This design was run with modified .lib files in place of the original ASAP7 PDK's. Gate delays, capacitances and power were changed (see the excerpt below), so these are not the results of the original ASAP7. The PDK's .lef, .gds and wire RC files are unchanged.

$ cat src/rtl/nibble_packer.sv
// nibble_packer
// Packs NIBBLES consecutive WIDTH-bit nibbles into one word and presents it on
// a registered valid/ready output. Nibble k of a word sits at
// bits [k*WIDTH +: WIDTH]. A closed word that cannot reach the output yet waits
// in the packing register, and while it waits the input is stalled.
//
// Ports:
//   clock      - sole clock, rising edge
//   reset      - synchronous active-high reset
//   clear      - synchronous flush-and-discard, same effect as reset
//   in_data    - incoming nibble
//   in_valid   - in_data valid this cycle
//   in_ready   - block accepts in_data this cycle (state-only, no in_valid path)
//   flush      - close the current partial word early, zero-padding the rest
//   out_word   - packed word
//   out_count  - number of valid nibbles in out_word (1..NIBBLES)
//   out_valid  - out_word/out_count valid
//   out_ready  - consumer takes the word this cycle
module nibble_packer #(
    parameter int NIBBLES = 8,
    parameter int WIDTH   = 4
) (
    input  logic                         clock,
    input  logic                         reset,
    input  logic                         clear,
    input  logic [WIDTH-1:0]             in_data,
    input  logic                         in_valid,
    output logic                         in_ready,
    input  logic                         flush,
    output logic [NIBBLES*WIDTH-1:0]     out_word,
    output logic [$clog2(NIBBLES):0]     out_count,
    output logic                         out_valid,
    input  logic                         out_ready
);

    localparam int IW = $clog2(NIBBLES);
    localparam int CW = IW + 1;
    localparam int DW = NIBBLES * WIDTH;

    logic [DW-1:0] pack;
    logic [IW-1:0] idx;
    logic          pack_full;
    logic [CW-1:0] held_count;

    logic          xfer;
    logic          out_free;
    logic          close;
    logic [DW-1:0] pack_next;
    logic [CW-1:0] cnt_next;

    assign in_ready = !pack_full;
    assign xfer     = in_valid && in_ready;
    // The output slot can take a new word if empty or being drained this edge.
    assign out_free = !out_valid || out_ready;

    always_comb begin
        pack_next = pack;
        for (int k = 0; k < NIBBLES; k++) begin
            if (xfer && idx == IW'(k)) begin
                pack_next[k*WIDTH +: WIDTH] = in_data;
            end
        end
    end

    // Count includes a nibble accepted in the same cycle as the close.
    assign cnt_next = {1'b0, idx} + CW'(xfer);

    // A held word is already closed, so nothing new can close while pack_full.
    // A flush with nothing written (cnt_next == 0) never produces a word.
    assign close = !pack_full &&
                   ((xfer && idx == IW'(NIBBLES-1)) || (flush && cnt_next != '0));

    always_ff @(posedge clock) begin
        if (reset || clear) begin
            pack       <= '0;
            idx        <= '0;
            pack_full  <= 1'b0;
            held_count <= '0;
            out_word   <= '0;
            out_count  <= '0;
            out_valid  <= 1'b0;
        end else if (pack_full) begin
            // Waiting word moves out as soon as the output slot frees up.
            if (out_free) begin
                out_word   <= pack;
                out_count  <= held_count;
                out_valid  <= 1'b1;
                pack       <= '0;
                pack_full  <= 1'b0;
                idx        <= '0;
            end
        end else if (close) begin
            idx <= '0;
            if (out_free) begin
                out_word  <= pack_next;
                out_count <= cnt_next;
                out_valid <= 1'b1;
                pack      <= '0;
            end else begin
                pack       <= pack_next;
                held_count <= cnt_next;
                pack_full  <= 1'b1;
            end
        end else begin
            pack <= pack_next;
            if (xfer) begin
                idx <= idx + 1'b1;
            end
            if (out_valid && out_ready) begin
                out_valid <= 1'b0;
            end
        end
    end

endmodule

$ cat config.mk
export PLATFORM = asap7
export DESIGN_NAME = nibble_packer
export DESIGN_NICKNAME = d
export VERILOG_FILES = /design/src/rtl/nibble_packer.sv
export SDC_FILE = /design/constraint.sdc
export NUM_CORES = 1
export LEC_CHECK = 0
export ABC_AREA = 1
export BC_NLDM_LIB_FILES = /design/modified/asap7sc7p5t_AO_RVT_FF_nldm_211120.lib /design/modified/asap7sc7p5t_INVBUF_RVT_FF_nldm_220122.lib /design/modified/asap7sc7p5t_OA_RVT_FF_nldm_211120.lib /design/modified/asap7sc7p5t_SIMPLE_RVT_FF_nldm_211120.lib /design/modified/asap7sc7p5t_SEQ_RVT_FF_nldm_220123.lib
export BUFFER_PORTS_ARGS = -buffer_cell BUFx2_ASAP7_75t_R
export CAP_MARGIN = 20
export CORE_MARGIN = 1
export CORE_UTILIZATION = 40
export CORNER = BC
export CTS_BUF_LIST = BUFx4_ASAP7_75t_R BUFx8_ASAP7_75t_R BUFx16f_ASAP7_75t_R
export DETAILED_ROUTE_END_ITERATION = 16
export PLACE_DENSITY = 0.65
export SKIP_LAST_GASP = 1
export SYNTH_ARGS = -nofsm -noshare
export SYNTH_HDL_FRONTEND = slang
export SYNTH_SLANG_ARGS = --single-unit
export TNS_END_PERCENT = 20
$ cat constraint.sdc
# times in ps, capacitances in fF
create_clock -name clock -period 450 [get_ports clock]
set_input_delay 45 -clock clock [delete_from_list [all_inputs] [get_ports clock]]
set_output_delay 45 -clock clock [all_outputs]
set_load 1 [all_outputs]
$ cat asap7_excerpts/config.mk
# Some lines of asap7/config.mk
# The design's config.mk overrides what is set with ?=.
export DONT_USE_CELLS          = *x1p*_ASAP7* *xp*_ASAP7*
export DONT_USE_CELLS          += SDF* ICG*
export MIN_ROUTING_LAYER       ?= M2
export MIN_CLK_ROUTING_LAYER   ?= M4
export MAX_ROUTING_LAYER       ?= M7
$ cat asap7_excerpts/tech.lef
# Some lines of asap7/lef/asap7_tech_1x_201209.lef
LAYER M1
  TYPE ROUTING ;
  DIRECTION VERTICAL ;
  PITCH 0.036 ;
  WIDTH 0.018 ;
END M1
LAYER M2
  TYPE ROUTING ;
  DIRECTION HORIZONTAL ;
  WIDTH 0.018 ;
  PITCH 0.045 0.036 ;
END M2
LAYER M3
  TYPE ROUTING ;
  DIRECTION VERTICAL ;
  PITCH 0.036 ;
  WIDTH 0.018 ;
END M3
LAYER M4
  TYPE ROUTING ;
  DIRECTION HORIZONTAL ;
  PITCH 0.048 ;
  WIDTH 0.024 ;
END M4
LAYER M5
  TYPE ROUTING ;
  DIRECTION VERTICAL ;
  PITCH 0.048 ;
  WIDTH 0.024 ;
END M5
LAYER M6
  TYPE ROUTING ;
  DIRECTION HORIZONTAL ;
  PITCH 0.064 ;
  WIDTH 0.032 ;
END M6
LAYER M7
  TYPE ROUTING ;
  DIRECTION VERTICAL ;
  PITCH 0.064 ;
  WIDTH 0.032 ;
  TYPE ROUTING ;
  DIRECTION VERTICAL ;
END M7
# Some lines of asap7/lef/asap7sc7p5t_28_R_1x_220121a.lef
SITE asap7sc7p5t
  CLASS CORE ;
  SIZE 0.054 BY 0.270 ;
END asap7sc7p5t
$ cat asap7_excerpts/setRC.tcl
# Some lines of asap7/setRC.tcl
# kohm/um and fF/um, for estimates until the routed wires are extracted.
set_layer_rc -layer M2 -resistance 4.62311E-02 -capacitance 1.84542E-01
set_layer_rc -layer M3 -resistance 3.63251E-02 -capacitance 1.53955E-01
set_layer_rc -layer M4 -resistance 2.03083E-02 -capacitance 1.89434E-01
set_layer_rc -layer M5 -resistance 1.93005E-02 -capacitance 1.71593E-01
set_layer_rc -layer M6 -resistance 1.18619E-02 -capacitance 1.76146E-01
set_layer_rc -layer M7 -resistance 1.25311E-02 -capacitance 1.47030E-01
set_wire_rc -signal -resistance 3.23151E-02 -capacitance 1.73323E-01
set_wire_rc -clock -resistance 5.13971E-02 -capacitance 1.44549E-01
$ cat asap7_excerpts/modified/cells.lib
/* modified .lib: these are not the original PDK's values */
/* Excerpt of the modified library that the flow read. Cells: for some kinds of gate, the type with
   the most total area after synthesis. It also covers part of the worst setup path after synthesis.
   Delay tables are given for some arcs of that path, cut to the rows and columns near its slews and
   loads. Further tables are examples, with their first few index points only. All files have the
   units and conditions of the first. Everything else is left out. */
/* /design/modified/asap7sc7p5t_AO_RVT_FF_nldm_211120.lib (modified) */
library (asap7sc7p5t_AO_RVT_FF_nldm_211120) {
  delay_model : table_lookup;
  capacitive_load_unit (1,ff);
  leakage_power_unit : "1pW";
  time_unit : "1ps";
  voltage_unit : "1V";
  nom_voltage : 0.77;
  lu_table_template (delay_template_7x7_x1) {
    variable_1 : input_net_transition;
    variable_2 : total_output_net_capacitance;
  }
  power_lut_template (power_template_7x7_x1) {
    variable_1 : input_transition_time;
    variable_2 : total_output_net_capacitance;
  }
  cell (AOI21x1_ASAP7_75t_R) {
    area : 0.11664;
    leakage_power () {
      value : 125.229;
    }
    pin (Y) {
      direction : output;
      function : "(!A1 * !B) + (!A2 * !B)";
      timing () {
        related_pin : "A2";
        timing_sense : negative_unate;
        timing_type : combinational;
        cell_rise (delay_template_7x7_x1) {
          index_1 ("5, 10, 20, 40");
          index_2 ("0.36, 0.72, 1.44, 2.88, 5.76");
          values ( \
            "6.61904, 7.57595, 9.43794, 13.1391, 20.4504", \
            "7.76555, 8.77546, 10.6628, 14.3608, 21.6687", \
            "9.39493, 10.5845, 12.7651, 16.7629, 24.143", \
            "11.7534, 13.1869, 15.8286, 20.4805, 28.7235" \
          );
        }
      }
      internal_power () {
        related_pin : "B";
        when : "(!A1 * !A2)";
        rise_power (power_template_7x7_x1) {
          index_1 ("5, 10, 20");
          index_2 ("0.36, 0.72, 1.44");
          values ( \
            "0.51968, 0.527331, 0.535283", \
            "0.510934, 0.515179, 0.522667", \
            "0.517726, 0.519245, 0.52197" \
          );
        }
      }
    }
    pin (A1) {
      direction : input;
      capacitance : 0.905047;
      rise_capacitance : 0.892994;
      fall_capacitance : 0.905047;
    }
    pin (A2) {
      direction : input;
      capacitance : 0.795532;
      rise_capacitance : 0.794853;
      fall_capacitance : 0.795532;
    }
    pin (B) {
      direction : input;
      capacitance : 0.906383;
      rise_capacitance : 0.906383;
      fall_capacitance : 0.904565;
    }
  }
}
/* /design/modified/asap7sc7p5t_INVBUF_RVT_FF_nldm_220122.lib (modified) */
library (asap7sc7p5t_INVBUF_RVT_FF_nldm_211120) {
  lu_table_template (delay_template_7x7_x1) {
    variable_1 : input_net_transition;
    variable_2 : total_output_net_capacitance;
  }
  cell (BUFx2_ASAP7_75t_R) {
    area : 0.0729;
    leakage_power () {
      value : 70.4527;
    }
    pin (Y) {
      direction : output;
      function : "A";
    }
    pin (A) {
      direction : input;
      capacitance : 0.507797;
      rise_capacitance : 0.507797;
      fall_capacitance : 0.507501;
    }
  }
  cell (BUFx6f_ASAP7_75t_R) {
    area : 0.1458;
    pin (Y) {
      direction : output;
      function : "A";
      timing () {
        related_pin : "A";
        timing_sense : positive_unate;
        timing_type : combinational;
        cell_fall (delay_template_7x7_x1) {
          index_1 ("20, 40");
          index_2 ("5.76, 11.52, 23.04");
          values ( \
            "24.9569, 28.6971, 35.3893", \
            "31.1742, 35.0879, 41.9244" \
          );
        }
      }
    }
    pin (A) {
      direction : input;
      capacitance : 1.17318;
      rise_capacitance : 1.17318;
      fall_capacitance : 1.17007;
    }
  }
  cell (INVx1_ASAP7_75t_R) {
    area : 0.04374;
    leakage_power () {
      value : 31.6377;
    }
    pin (Y) {
      direction : output;
      function : "!A";
      timing () {
        related_pin : "A";
        timing_sense : negative_unate;
        timing_type : combinational;
        cell_rise (delay_template_7x7_x1) {
          index_1 ("5, 10");
          index_2 ("0.72, 1.44, 2.88");
          values ( \
            "8.95762, 12.3636, 19.0332", \
            "11.5067, 15.264, 21.9035" \
          );
        }
      }
    }
    pin (A) {
      direction : input;
      capacitance : 0.656367;
      rise_capacitance : 0.656331;
      fall_capacitance : 0.656367;
    }
  }
}
/* /design/modified/asap7sc7p5t_OA_RVT_FF_nldm_211120.lib (modified) */
library (asap7sc7p5t_OA_RVT_FF_nldm_211120) {
  lu_table_template (delay_template_7x7_x1) {
    variable_1 : input_net_transition;
    variable_2 : total_output_net_capacitance;
  }
  cell (OAI21x1_ASAP7_75t_R) {
    area : 0.11664;
    leakage_power () {
      value : 125.457;
    }
    pin (Y) {
      direction : output;
      function : "(!A1 * !A2) + (!B)";
      timing () {
        related_pin : "A2";
        timing_sense : negative_unate;
        timing_type : combinational;
        cell_fall (delay_template_7x7_x1) {
          index_1 ("10, 20, 40, 80");
          index_2 ("0.72, 1.44, 2.88");
          values ( \
            "9.15186, 11.2097, 15.0133", \
            "10.8752, 13.2005, 17.3759", \
            "13.2189, 16.0913, 21.0323", \
            "15.9643, 19.6534, 25.9441" \
          );
        }
      }
    }
    pin (A1) {
      direction : input;
      capacitance : 1.04094;
      rise_capacitance : 1.04094;
      fall_capacitance : 1.02893;
    }
    pin (A2) {
      direction : input;
      capacitance : 0.906293;
      rise_capacitance : 0.905192;
      fall_capacitance : 0.906293;
    }
    pin (B) {
      direction : input;
      capacitance : 1.15827;
      rise_capacitance : 1.15775;
      fall_capacitance : 1.15827;
    }
  }
}
/* /design/modified/asap7sc7p5t_SIMPLE_RVT_FF_nldm_211120.lib (modified) */
library (asap7sc7p5t_SIMPLE_RVT_FF_nldm_250407) {
  lu_table_template (delay_template_7x7) {
    variable_1 : input_net_transition;
    variable_2 : total_output_net_capacitance;
  }
  power_lut_template (power_template_7x7) {
    variable_1 : input_transition_time;
    variable_2 : total_output_net_capacitance;
  }
  cell (AND2x2_ASAP7_75t_R) {
    area : 0.08748;
    cell_leakage_power : 112.409;
    leakage_power () {
      value : 112.409;
    }
    pin (Y) {
      direction : output;
      function : "(A * B)";
      timing () {
        related_pin : "A";
        timing_sense : positive_unate;
        timing_type : combinational;
        cell_rise (delay_template_7x7) {
          index_1 ("5, 10, 20");
          index_2 ("1.44, 2.88");
          values ( \
            "23.0159, 26.9569", \
            "24.5521, 28.4894", \
            "27.2938, 31.2519" \
          );
        }
      }
    }
    pin (A) {
      direction : input;
      capacitance : 0.441111;
      rise_capacitance : 0.441111;
      fall_capacitance : 0.432304;
    }
    pin (B) {
      direction : input;
      capacitance : 0.450069;
      rise_capacitance : 0.449388;
      fall_capacitance : 0.450069;
    }
  }
  cell (NAND2x1_ASAP7_75t_R) {
    area : 0.08748;
    cell_leakage_power : 69.3717;
    leakage_power () {
      value : 69.3717;
    }
    pin (Y) {
      direction : output;
      function : "(!A) + (!B)";
      internal_power () {
        related_pin : "B";
        rise_power (power_template_7x7) {
          index_1 ("5, 10");
          index_2 ("0.72, 1.44");
          values ( \
            "0.476545, 0.521018", \
            "0.434637, 0.473222" \
          );
        }
      }
    }
    pin (A) {
      direction : input;
      capacitance : 1.00345;
      rise_capacitance : 1.00345;
      fall_capacitance : 0.972138;
    }
    pin (B) {
      direction : input;
      capacitance : 1.00491;
      rise_capacitance : 1.00341;
      fall_capacitance : 1.00491;
    }
  }
  cell (NAND2x2_ASAP7_75t_R) {
    area : 0.1458;
    pin (Y) {
      direction : output;
      function : "(!A) + (!B)";
      timing () {
        related_pin : "A";
        timing_sense : negative_unate;
        timing_type : combinational;
        cell_rise (delay_template_7x7) {
          index_1 ("10, 20, 40");
          index_2 ("2.88, 5.76, 11.52, 23.04");
          values ( \
            "14.3369, 19.3031, 29.0352, 48.3249", \
            "18.4652, 23.6463, 33.4089, 52.7359", \
            "24.5728, 31.329, 42.2314, 61.5888" \
          );
        }
      }
    }
    pin (A) {
      direction : input;
      capacitance : 1.95215;
      rise_capacitance : 1.95215;
      fall_capacitance : 1.89366;
    }
    pin (B) {
      direction : input;
      capacitance : 2.06624;
      rise_capacitance : 2.06269;
      fall_capacitance : 2.06624;
    }
  }
  cell (NOR2x1_ASAP7_75t_R) {
    area : 0.08748;
    cell_leakage_power : 48.1665;
    leakage_power () {
      value : 48.1665;
    }
    pin (Y) {
      direction : output;
      function : "(!A * !B)";
    }
    pin (A) {
      direction : input;
      capacitance : 1.15481;
      rise_capacitance : 1.11592;
      fall_capacitance : 1.15481;
    }
    pin (B) {
      direction : input;
      capacitance : 1.17044;
      rise_capacitance : 1.17044;
      fall_capacitance : 1.16836;
    }
  }
  cell (NOR2x2_ASAP7_75t_R) {
    area : 0.1458;
    pin (Y) {
      direction : output;
      function : "(!A * !B)";
      timing () {
        related_pin : "B";
        timing_sense : negative_unate;
        timing_type : combinational;
        cell_fall (delay_template_7x7) {
          index_1 ("40, 80");
          index_2 ("2.88, 5.76");
          values ( \
            "16.7011, 22.9515", \
            "21.424, 29.6662" \
          );
        }
      }
    }
    pin (A) {
      direction : input;
      capacitance : 2.23481;
      rise_capacitance : 2.16111;
      fall_capacitance : 2.23481;
    }
    pin (B) {
      direction : input;
      capacitance : 2.36017;
      rise_capacitance : 2.36017;
      fall_capacitance : 2.3557;
    }
  }
  cell (OR4x1_ASAP7_75t_R) {
    area : 0.10206;
    cell_leakage_power : 70.3388;
    leakage_power () {
      value : 70.3388;
    }
    pin (Y) {
      direction : output;
      function : "(A) + (B) + (C) + (D)";
      timing () {
        related_pin : "A";
        timing_sense : positive_unate;
        timing_type : combinational;
        cell_rise (delay_template_7x7) {
          index_1 ("5, 10");
          index_2 ("0.72, 1.44");
          values ( \
            "10.7739, 12.9985", \
            "12.3133, 14.5406" \
          );
        }
      }
    }
    pin (A) {
      direction : input;
      capacitance : 0.683207;
      rise_capacitance : 0.683207;
      fall_capacitance : 0.681595;
    }
    pin (B) {
      direction : input;
      capacitance : 0.638191;
      rise_capacitance : 0.62623;
      fall_capacitance : 0.638191;
    }
    pin (C) {
      direction : input;
      capacitance : 0.636827;
      rise_capacitance : 0.623653;
      fall_capacitance : 0.636827;
    }
    pin (D) {
      direction : input;
      capacitance : 0.655661;
      rise_capacitance : 0.641337;
      fall_capacitance : 0.655661;
    }
  }
  cell (XOR2x2_ASAP7_75t_R) {
    area : 0.16038;
    cell_leakage_power : 140.371;
    leakage_power () {
      value : 140.371;
    }
    pin (Y) {
      direction : output;
      function : "(A * !B) + (!A * B)";
      timing () {
        related_pin : "A";
        timing_sense : non_unate;
        timing_type : combinational;
        cell_rise (delay_template_7x7) {
          index_1 ("5, 10");
          index_2 ("1.44, 2.88");
          values ( \
            "24.8792, 27.6636", \
            "26.4595, 29.2484" \
          );
        }
      }
    }
    pin (A) {
      direction : input;
      capacitance : 1.00578;
      rise_capacitance : 0.927906;
      fall_capacitance : 1.00578;
    }
    pin (B) {
      direction : input;
      capacitance : 1.09256;
      rise_capacitance : 1.09256;
      fall_capacitance : 1.08595;
    }
  }
}
/* /design/modified/asap7sc7p5t_SEQ_RVT_FF_nldm_220123.lib (modified) */
library (asap7sc7p5t_SEQ_RVT_FF_nldm_220123) {
  lu_table_template (delay_template_7x7) {
    variable_1 : input_net_transition;
    variable_2 : total_output_net_capacitance;
  }
  power_lut_template (passive_power_template_7x1) {
    variable_1 : input_transition_time;
  }
  cell (DFFHQNx1_ASAP7_75t_R) {
    area : 0.2916;
    leakage_power () {
      value : 239.61;
    }
    pin (QN) {
      direction : output;
      function : "IQN";
      timing () {
        related_pin : "CLK";
        timing_sense : non_unate;
        timing_type : rising_edge;
        cell_fall (delay_template_7x7) {
          index_1 ("5, 10, 20");
          index_2 ("0.72, 1.44, 2.88");
          values ( \
            "53.8091, 59.7676, 69.4144", \
            "56.3558, 62.3196, 71.9686", \
            "60.8899, 66.8553, 76.4942" \
          );
        }
      }
    }
    pin (CLK) {
      direction : input;
      capacitance : 0.375847;
      rise_capacitance : 0.372563;
      fall_capacitance : 0.375847;
      internal_power () {
        when : "(!D * !QN)";
        fall_power (passive_power_template_7x1) {
          index_1 ("5, 10");
          values ( \
            "0.868626, 0.861615" \
          );
        }
      }
    }
    pin (D) {
      direction : input;
      capacitance : 0.447372;
      rise_capacitance : 0.447372;
      fall_capacitance : 0.445864;
    }
    ff (IQN,IQNN) {
      clocked_on : "CLK";
      next_state : "!D";
    }
  }
}
Results with the modified .lib:
# ---- Word level (Yosys, flattened, before mapping)
# Cells that the tools add are included.
dict set report word_totals {
  elab_cells 75
  ff_bits 77
}
dict set report classes {
  n_eq_ne 8
  mux 31
  bitwise_logic 2
  n_reduce_logical 25
  n_addsub 2
}
# operator n
set op_table {}
lappend op_table {{$mux 32} 8}
lappend op_table {{$mux 4} 12}
lappend op_table {{$eq 3x3->1 const B} 4}
lappend op_table {{$logic_and 1x1->1} 12}
lappend op_table {{$mux 3} 4}
lappend op_table {{$mux 1} 7}
lappend op_table {{$eq 3x2->1 const B} 2}
lappend op_table {{$reduce_bool 3->1} 2}
lappend op_table {{$add 3x1->4} 1}
lappend op_table {{$reduce_and 2->1} 2}
lappend op_table {{$reduce_bool 4->1} 1}
lappend op_table {{$add 3x1->3 const B} 1}
lappend op_table {{$eq 3x1->1 const B} 1}
lappend op_table {{$logic_not 3->1} 1}
lappend op_table {{$logic_or 1x1->1} 3}
lappend op_table {{$reduce_and 3->1} 1}
lappend op_table {{$logic_not 1->1} 2}
lappend op_table {{$ne 2x1->1 const B} 1}
lappend op_table {{$not 1->1} 2}
lappend op_table {{$reduce_bool 2->1} 1}

# ---- Logic depth before layout (Yosys ltp)
dict set report depth {
  ltp_word 9
  ltp_mapped 10
  mapped_depth_nobuf 7
}

# ---- Least setup slack after synthesis
# OpenSTA, ideal clock, no wires.
dict set report synth_path {
  kind {register to register}
  from {register pack_full}
  to {register out_word[19]}
  t_arrival_ps 257.1
  path_stages_with_launch 10
  synth_period_minus_slack_ps 280.6
  setup_ps 23.6
  required_time_ps 426.4
  path_buffers 3
  path_slack_ps 169.4
  path_cell_list {DFFHQNx1 > BUFx6f > NAND2x2 > NOR2x2 > AOI21x1 > OAI21x1 > BUFx3 > BUFx4f > AO21x1 > AOI21x1}
}
dict set report synth_between {
  elab_chain_len 9
  elab_cells_between_ends 15
}
# item line
set synth_rtl {}
lappend synth_rtl {{start: declaration} 42} ;# logic pack_full;
lappend synth_rtl {{start signal: assignment} 77} ;# pack_full <= 1'b0;
lappend synth_rtl {{start signal: assignment} 89} ;# pack_full <= 1'b0;
lappend synth_rtl {{start signal: assignment} 102} ;# pack_full <= 1'b1;
lappend synth_rtl {{$logic_not 1->1} {51, 70}}
lappend synth_rtl {{$logic_and 1x1->1} 52} ;# assign xfer = in_valid && in_ready;
lappend synth_rtl {{$add 3x1->4} 66} ;# assign cnt_next = {1'b0, idx} + CW'(xfer);
lappend synth_rtl {{$reduce_bool 4->1} 71} ;# ((xfer && idx == IW'(NIBBLES-1)) || (flush && cnt_next != '0));
lappend synth_rtl {{$logic_and 1x1->1} 71}
lappend synth_rtl {{$logic_or 1x1->1} 71}
lappend synth_rtl {{$logic_and 1x1->1} 70} ;# assign close = !pack_full &&
lappend synth_rtl {{$reduce_bool 2->1 (no line)} n/a}
lappend synth_rtl {{$reduce_and 2->1 (no line)} n/a}
lappend synth_rtl {{end signal: assignment} 85} ;# out_word <= pack;
lappend synth_rtl {{end signal: assignment} 95} ;# out_word <= pack_next;
lappend synth_rtl {{end: declaration} 30} ;# output logic [NIBBLES*WIDTH-1:0] out_word,
# Several ways; a longest one is shown, not always the timed one. The select of a mux whose other input is x is not followed.
# A chain may end at the register's enable or synchronous reset.

# ---- Worst setup path after layout
dict set report layout_path {
  from {register pack_full}
  to {register pack[11]}
}
dict set report layout_between {
  elab_chain_len 9
  elab_cells_between_ends 14
}
# item line
set layout_rtl {}
lappend layout_rtl {{$logic_not 1->1} {51, 70}}
lappend layout_rtl {{$logic_and 1x1->1} 52}
lappend layout_rtl {{$add 3x1->4} 66}
lappend layout_rtl {{$reduce_bool 4->1} 71}
lappend layout_rtl {{$logic_and 1x1->1} 71}
lappend layout_rtl {{$logic_or 1x1->1} 71}
lappend layout_rtl {{$logic_and 1x1->1} 70}
lappend layout_rtl {{$mux 32} 92} ;# end else if (close) begin
lappend layout_rtl {{$mux 32} 82} ;# end else if (pack_full) begin
lappend layout_rtl {{end signal: assignment} 100} ;# pack <= pack_next;
lappend layout_rtl {{end signal: assignment} 105} ;# pack <= pack_next;
lappend layout_rtl {{end: declaration} 40} ;# logic [DW-1:0] pack;
# Several ways; a longest one is shown, not always the timed one.

# ---- Cells and area after synthesis, for the excerpt's cell types
# lib_cell n area_um2
set synth_cells_by_type {}
lappend synth_cells_by_type {DFFHQNx1 77 22.453}
lappend synth_cells_by_type {AOI21x1 100 11.664}
lappend synth_cells_by_type {NAND2x1 88 7.698}
lappend synth_cells_by_type {OAI21x1 27 3.149}
lappend synth_cells_by_type {INVx1 57 2.493}
lappend synth_cells_by_type {NOR2x1 25 2.187}
lappend synth_cells_by_type {OR4x1 20 2.041}
lappend synth_cells_by_type {BUFx2 26 1.895}
lappend synth_cells_by_type {BUFx6f 9 1.312}
lappend synth_cells_by_type {XOR2x2 2 0.321}
lappend synth_cells_by_type {NAND2x2 2 0.292}
lappend synth_cells_by_type {NOR2x2 2 0.292}
lappend synth_cells_by_type {AND2x2 1 0.087}
lappend synth_cells_by_type {{other types (10)} 79 7.480}
lappend synth_cells_by_type {total 515 63.365}

# ---- Cell delays on the worst setup path before layout
# OpenSTA, ideal clock, no wires.
dict set report synth_path_start {
  kind {register to register}
  launch_clk_at_ps 0.0
}
# lib_cell arc edge_in_out in_slew_ps fanout load_fF cell_delay_ps out_arrival_ps
set synth_path_arcs {}
lappend synth_path_arcs {DFFHQNx1 {CLK to QN} {rise to fall} 0.0 2 2.17 62.1 62.1}
lappend synth_path_arcs {BUFx6f {A to Y} {fall to fall} 35.2 7 7.01 30.5 92.6}
lappend synth_path_arcs {NAND2x2 {A to Y} {fall to rise} 14.3 9 11.35 30.6 123.3}
lappend synth_path_arcs {NOR2x2 {B to Y} {rise to fall} 49.9 7 5.21 23.3 146.6}
lappend synth_path_arcs {AOI21x1 {A2 to Y} {fall to rise} 27.7 3 2.98 18.5 165.1}
lappend synth_path_arcs {OAI21x1 {A2 to Y} {rise to fall} 25.7 3 1.63 14.6 179.7}
lappend synth_path_arcs {BUFx3 {A to Y} {fall to fall} 19.6 10 5.04 28.1 207.8}
lappend synth_path_arcs {BUFx4f {A to Y} {fall to fall} 16.4 10 4.89 24.8 232.6}
lappend synth_path_arcs {AO21x1 {A1 to Y} {fall to fall} 13.3 1 0.80 16.9 249.5}
lappend synth_path_arcs {AOI21x1 {A2 to Y} {fall to rise} 7.9 1 0.45 7.5 257.1}
dict set report synth_capture {
  t_arrival_ps 257.1
  required_time_ps 426.4
  path_slack_ps 169.4
}

Results with the modified .lib:
==> impl_results.md <==
* Area Growth Syn to Fin at 8.47%
* Final period util at 82.9%
* DR pass1 iterations at 3
* Total GRT Usage at 7.33%
* Crit path DAT at 421 ps
* CTS tree: done
* Standard-cell rows at 46
* Area occupied by multi-input gates at 34.7 sq um
* RSZ-0062 raised after global routing: false
* Remaining DRCs at 0
* Setup crit start kind: flop
* Initial DRC Count at 70
* Routed WL per cell at 1.91 microns
* Max-slew violations at 0
* Most used cell along the critical path: AOI21x1
* Die Height at 14.6 microns
* Worst-Margin Slew at 225 ps
* Syn nets at 525
* Outcome: finished, final reports clean
* Post-synthesis compound-gate area fraction at 34.0%
* Cell Area, Synth at 63.4 sq um
* Worst-Skew Late Latency at 65 ps
* Storage element area at 22.5 sq um
* DR vias at 4334
* Post-synthesis adder-cell area fraction at 0%
* Critical Path Slowest Stage Cell: DFFHQNx1
* Fin. Hold Viols at 0
* Most frequent cells in the layout: AOI21x1, NAND2x1, DFFHQNx1
* Synth Flop Type: DFFHQNx1
* Via/cell ratio at 6.75
* Crit Path Category: reg -> reg
* Clock tree buffer depth at 2
* First-pass GRT wire length at 2000 microns
* Cells after synthesis at 515
* Share of layout cells above drive strength 1 at 15.6%
* CP Cell Sequence: BUFx3 -> NAND2x1 -> INVx1 -> AOI21x1 -> NOR2x1 -> AOI21x1 -> BUFx3 -> NAND2x1 -> AOI21x1
* FMAX at 2680 MHz
* Filler cells at 809
* Worst-path maximum fanout at 15
* Hold WS at 3.42 ps
* # diodes at 0
* XOR/XNOR Fraction of Synth Area at 0.506%
* Initial core utilization at 40.7%
* Required @ worst endpoint at 498 ps
* CP peak stage delay at 79 ps
* Max Cap Violations at 0
* CTS Buf Count at 9
* Commonest non-fill, non-tap cell in the layout: AOI21x1
* DP Wirelength at 852 microns
* Core area at 156 sq um
* Root buffer cell: BUFx4
* Mean Syn Cell Area at 0.123 sq um
* Top cell type's share of synthesized area at 35.4%
* PortBufs at 47
* Synth cell types at 23
* Die X at 14.6 microns
* Boundary pin count at 48
* WL final at 1230 microns
* Die ar. at 213 sq um
* Largest net degree at the start of global routing at 48
* CP endpoint kind: flop
* Ranking of synthesized cells by area: DFFHQNx1, AOI21x1, NAND2x1
* Vias in the first global route at 4212
* Routed Antenna Nets at 0
* Slew HR at 29.7%
* Post-synth top area cell: DFFHQNx1
* # setup viols final at 0
* Synth async-reset ratio at 0%
* HP Class: in -> reg
* Synth warn at 1
* Gr ovfl total at 0
* Power Dens Cells at 8130 mW/mm^2
* CTS Hold Bufs at 0
* Clk sinks at 77
* Main combinational cell family by area after synthesis: compound AO/OA/AOI/OAI gates
* Leak at 52.4 nW
* # resized after CTS at 0
* Worst-path clk slew at 22 ps
* Sequential area share after synthesis at 35.4%
* Placer's final routability congestion estimate at 0.552
* Simple-Gate Fraction of Synth Area at 20.3%
* H-tree depth at 3
* IR drop worst, VDD at 1.92 mV
* Setup TNS at 0 ps
* Max Clock Skew at 3.59 ps
* Final Net Count at 555
* Crit path time final at 373 ps
* Synthesized flop and latch total at 77
* Postcts setup bufs at 0
## critical path: cells and delay by family, from the launching register on
kind,cells,cell delay (ps)
compound gates,3,87
buf+inv,3,120
flops,1,79
simple gates,3,64
## Yosys cell counts (2+ instances only)
library cell  count
DFFHQNx1         77
BUFx6f            9
NAND2x2           2
OR4x1            20
AOI211x1          4
INVx1            57
BUFx3             2
NOR2x1           25
BUFx2            26
AO21x1           65
NOR2x2            2
NAND2x1          88
INVx2             2
OAI21x1          27
XOR2x2            2
AOI21x1         100
## final cells by class
cell class,instances,share of cell area [%]
Tap cell,92,3.90
Timing Repair Buffer,57,6.43
Inverter,60,3.99
Clock inverter,5,0.467
Multi-Input combinational cell,340,50.5
Clock buffer,11,2.06
Sequential cell,77,32.7
## routing by layer
layer / wire, microns / up-vias / global-route usage [%]
M1: - / 1755 / -
M2: 497 / 2362 / 16.7
M3: 613 / 162 / 14.8
M4: 71 / 55 / 1.55
M5: 45 / 0 / 2.47
M6: 0 / 0 / 0
M7: 0 / - / 0
## final timing paths
check                    start      endpoint  slack (ps)  cells past startpoint
setup reg to reg     pack_full      pack[11]          77                      9
setup / recovery     pack_full      pack[11]          77                      9
hold reg to reg   out_word[25]  out_word[25]          62                      2
hold / removal           clear     out_valid           3                      3
## stage by stage
step / power, mW / setup slack (ps) / area (sq um) / std cells / utilization, %
detailed placement: 0.383 / 51.0 / 67.0 / 626 / 43.1
finish: 0.559 / 76.9 / 68.7 / 642 / 44.2
global placement: 0.383 / 60.8 / 67.0 / 626 / 43.1
floorplan: 0.380 / 169 / 63.4 / 515 / -
global route: 0.572 / 59.9 / 68.7 / 642 / 44.2
CTS: 0.562 / 77.3 / 68.7 / 642 / 44.2
## registers in the layout (all words and copies together), names as in the netlist
signal,cells
held_count,4
out_count,4
pack_full,1
idx,3
out_word,32
pack,32
out_valid,1
## power by group
| group | switching (mW) | internal, mW |
|---|---|---|
| Combinational | 0.0397 | 0.0212 |
| Clock | 0.0769 | 0.112 |
| Sequential | 0.00174 | 0.308 |
## logic make-up after synthesis
kind of cell,count (synthesis)
buffers and inverters,98
xor gates and xnor gates,2
DFF,77
and+or+nand+nor,140
AOI/OAI and AO/OA,198
Power figures use the tool's default switching activity.
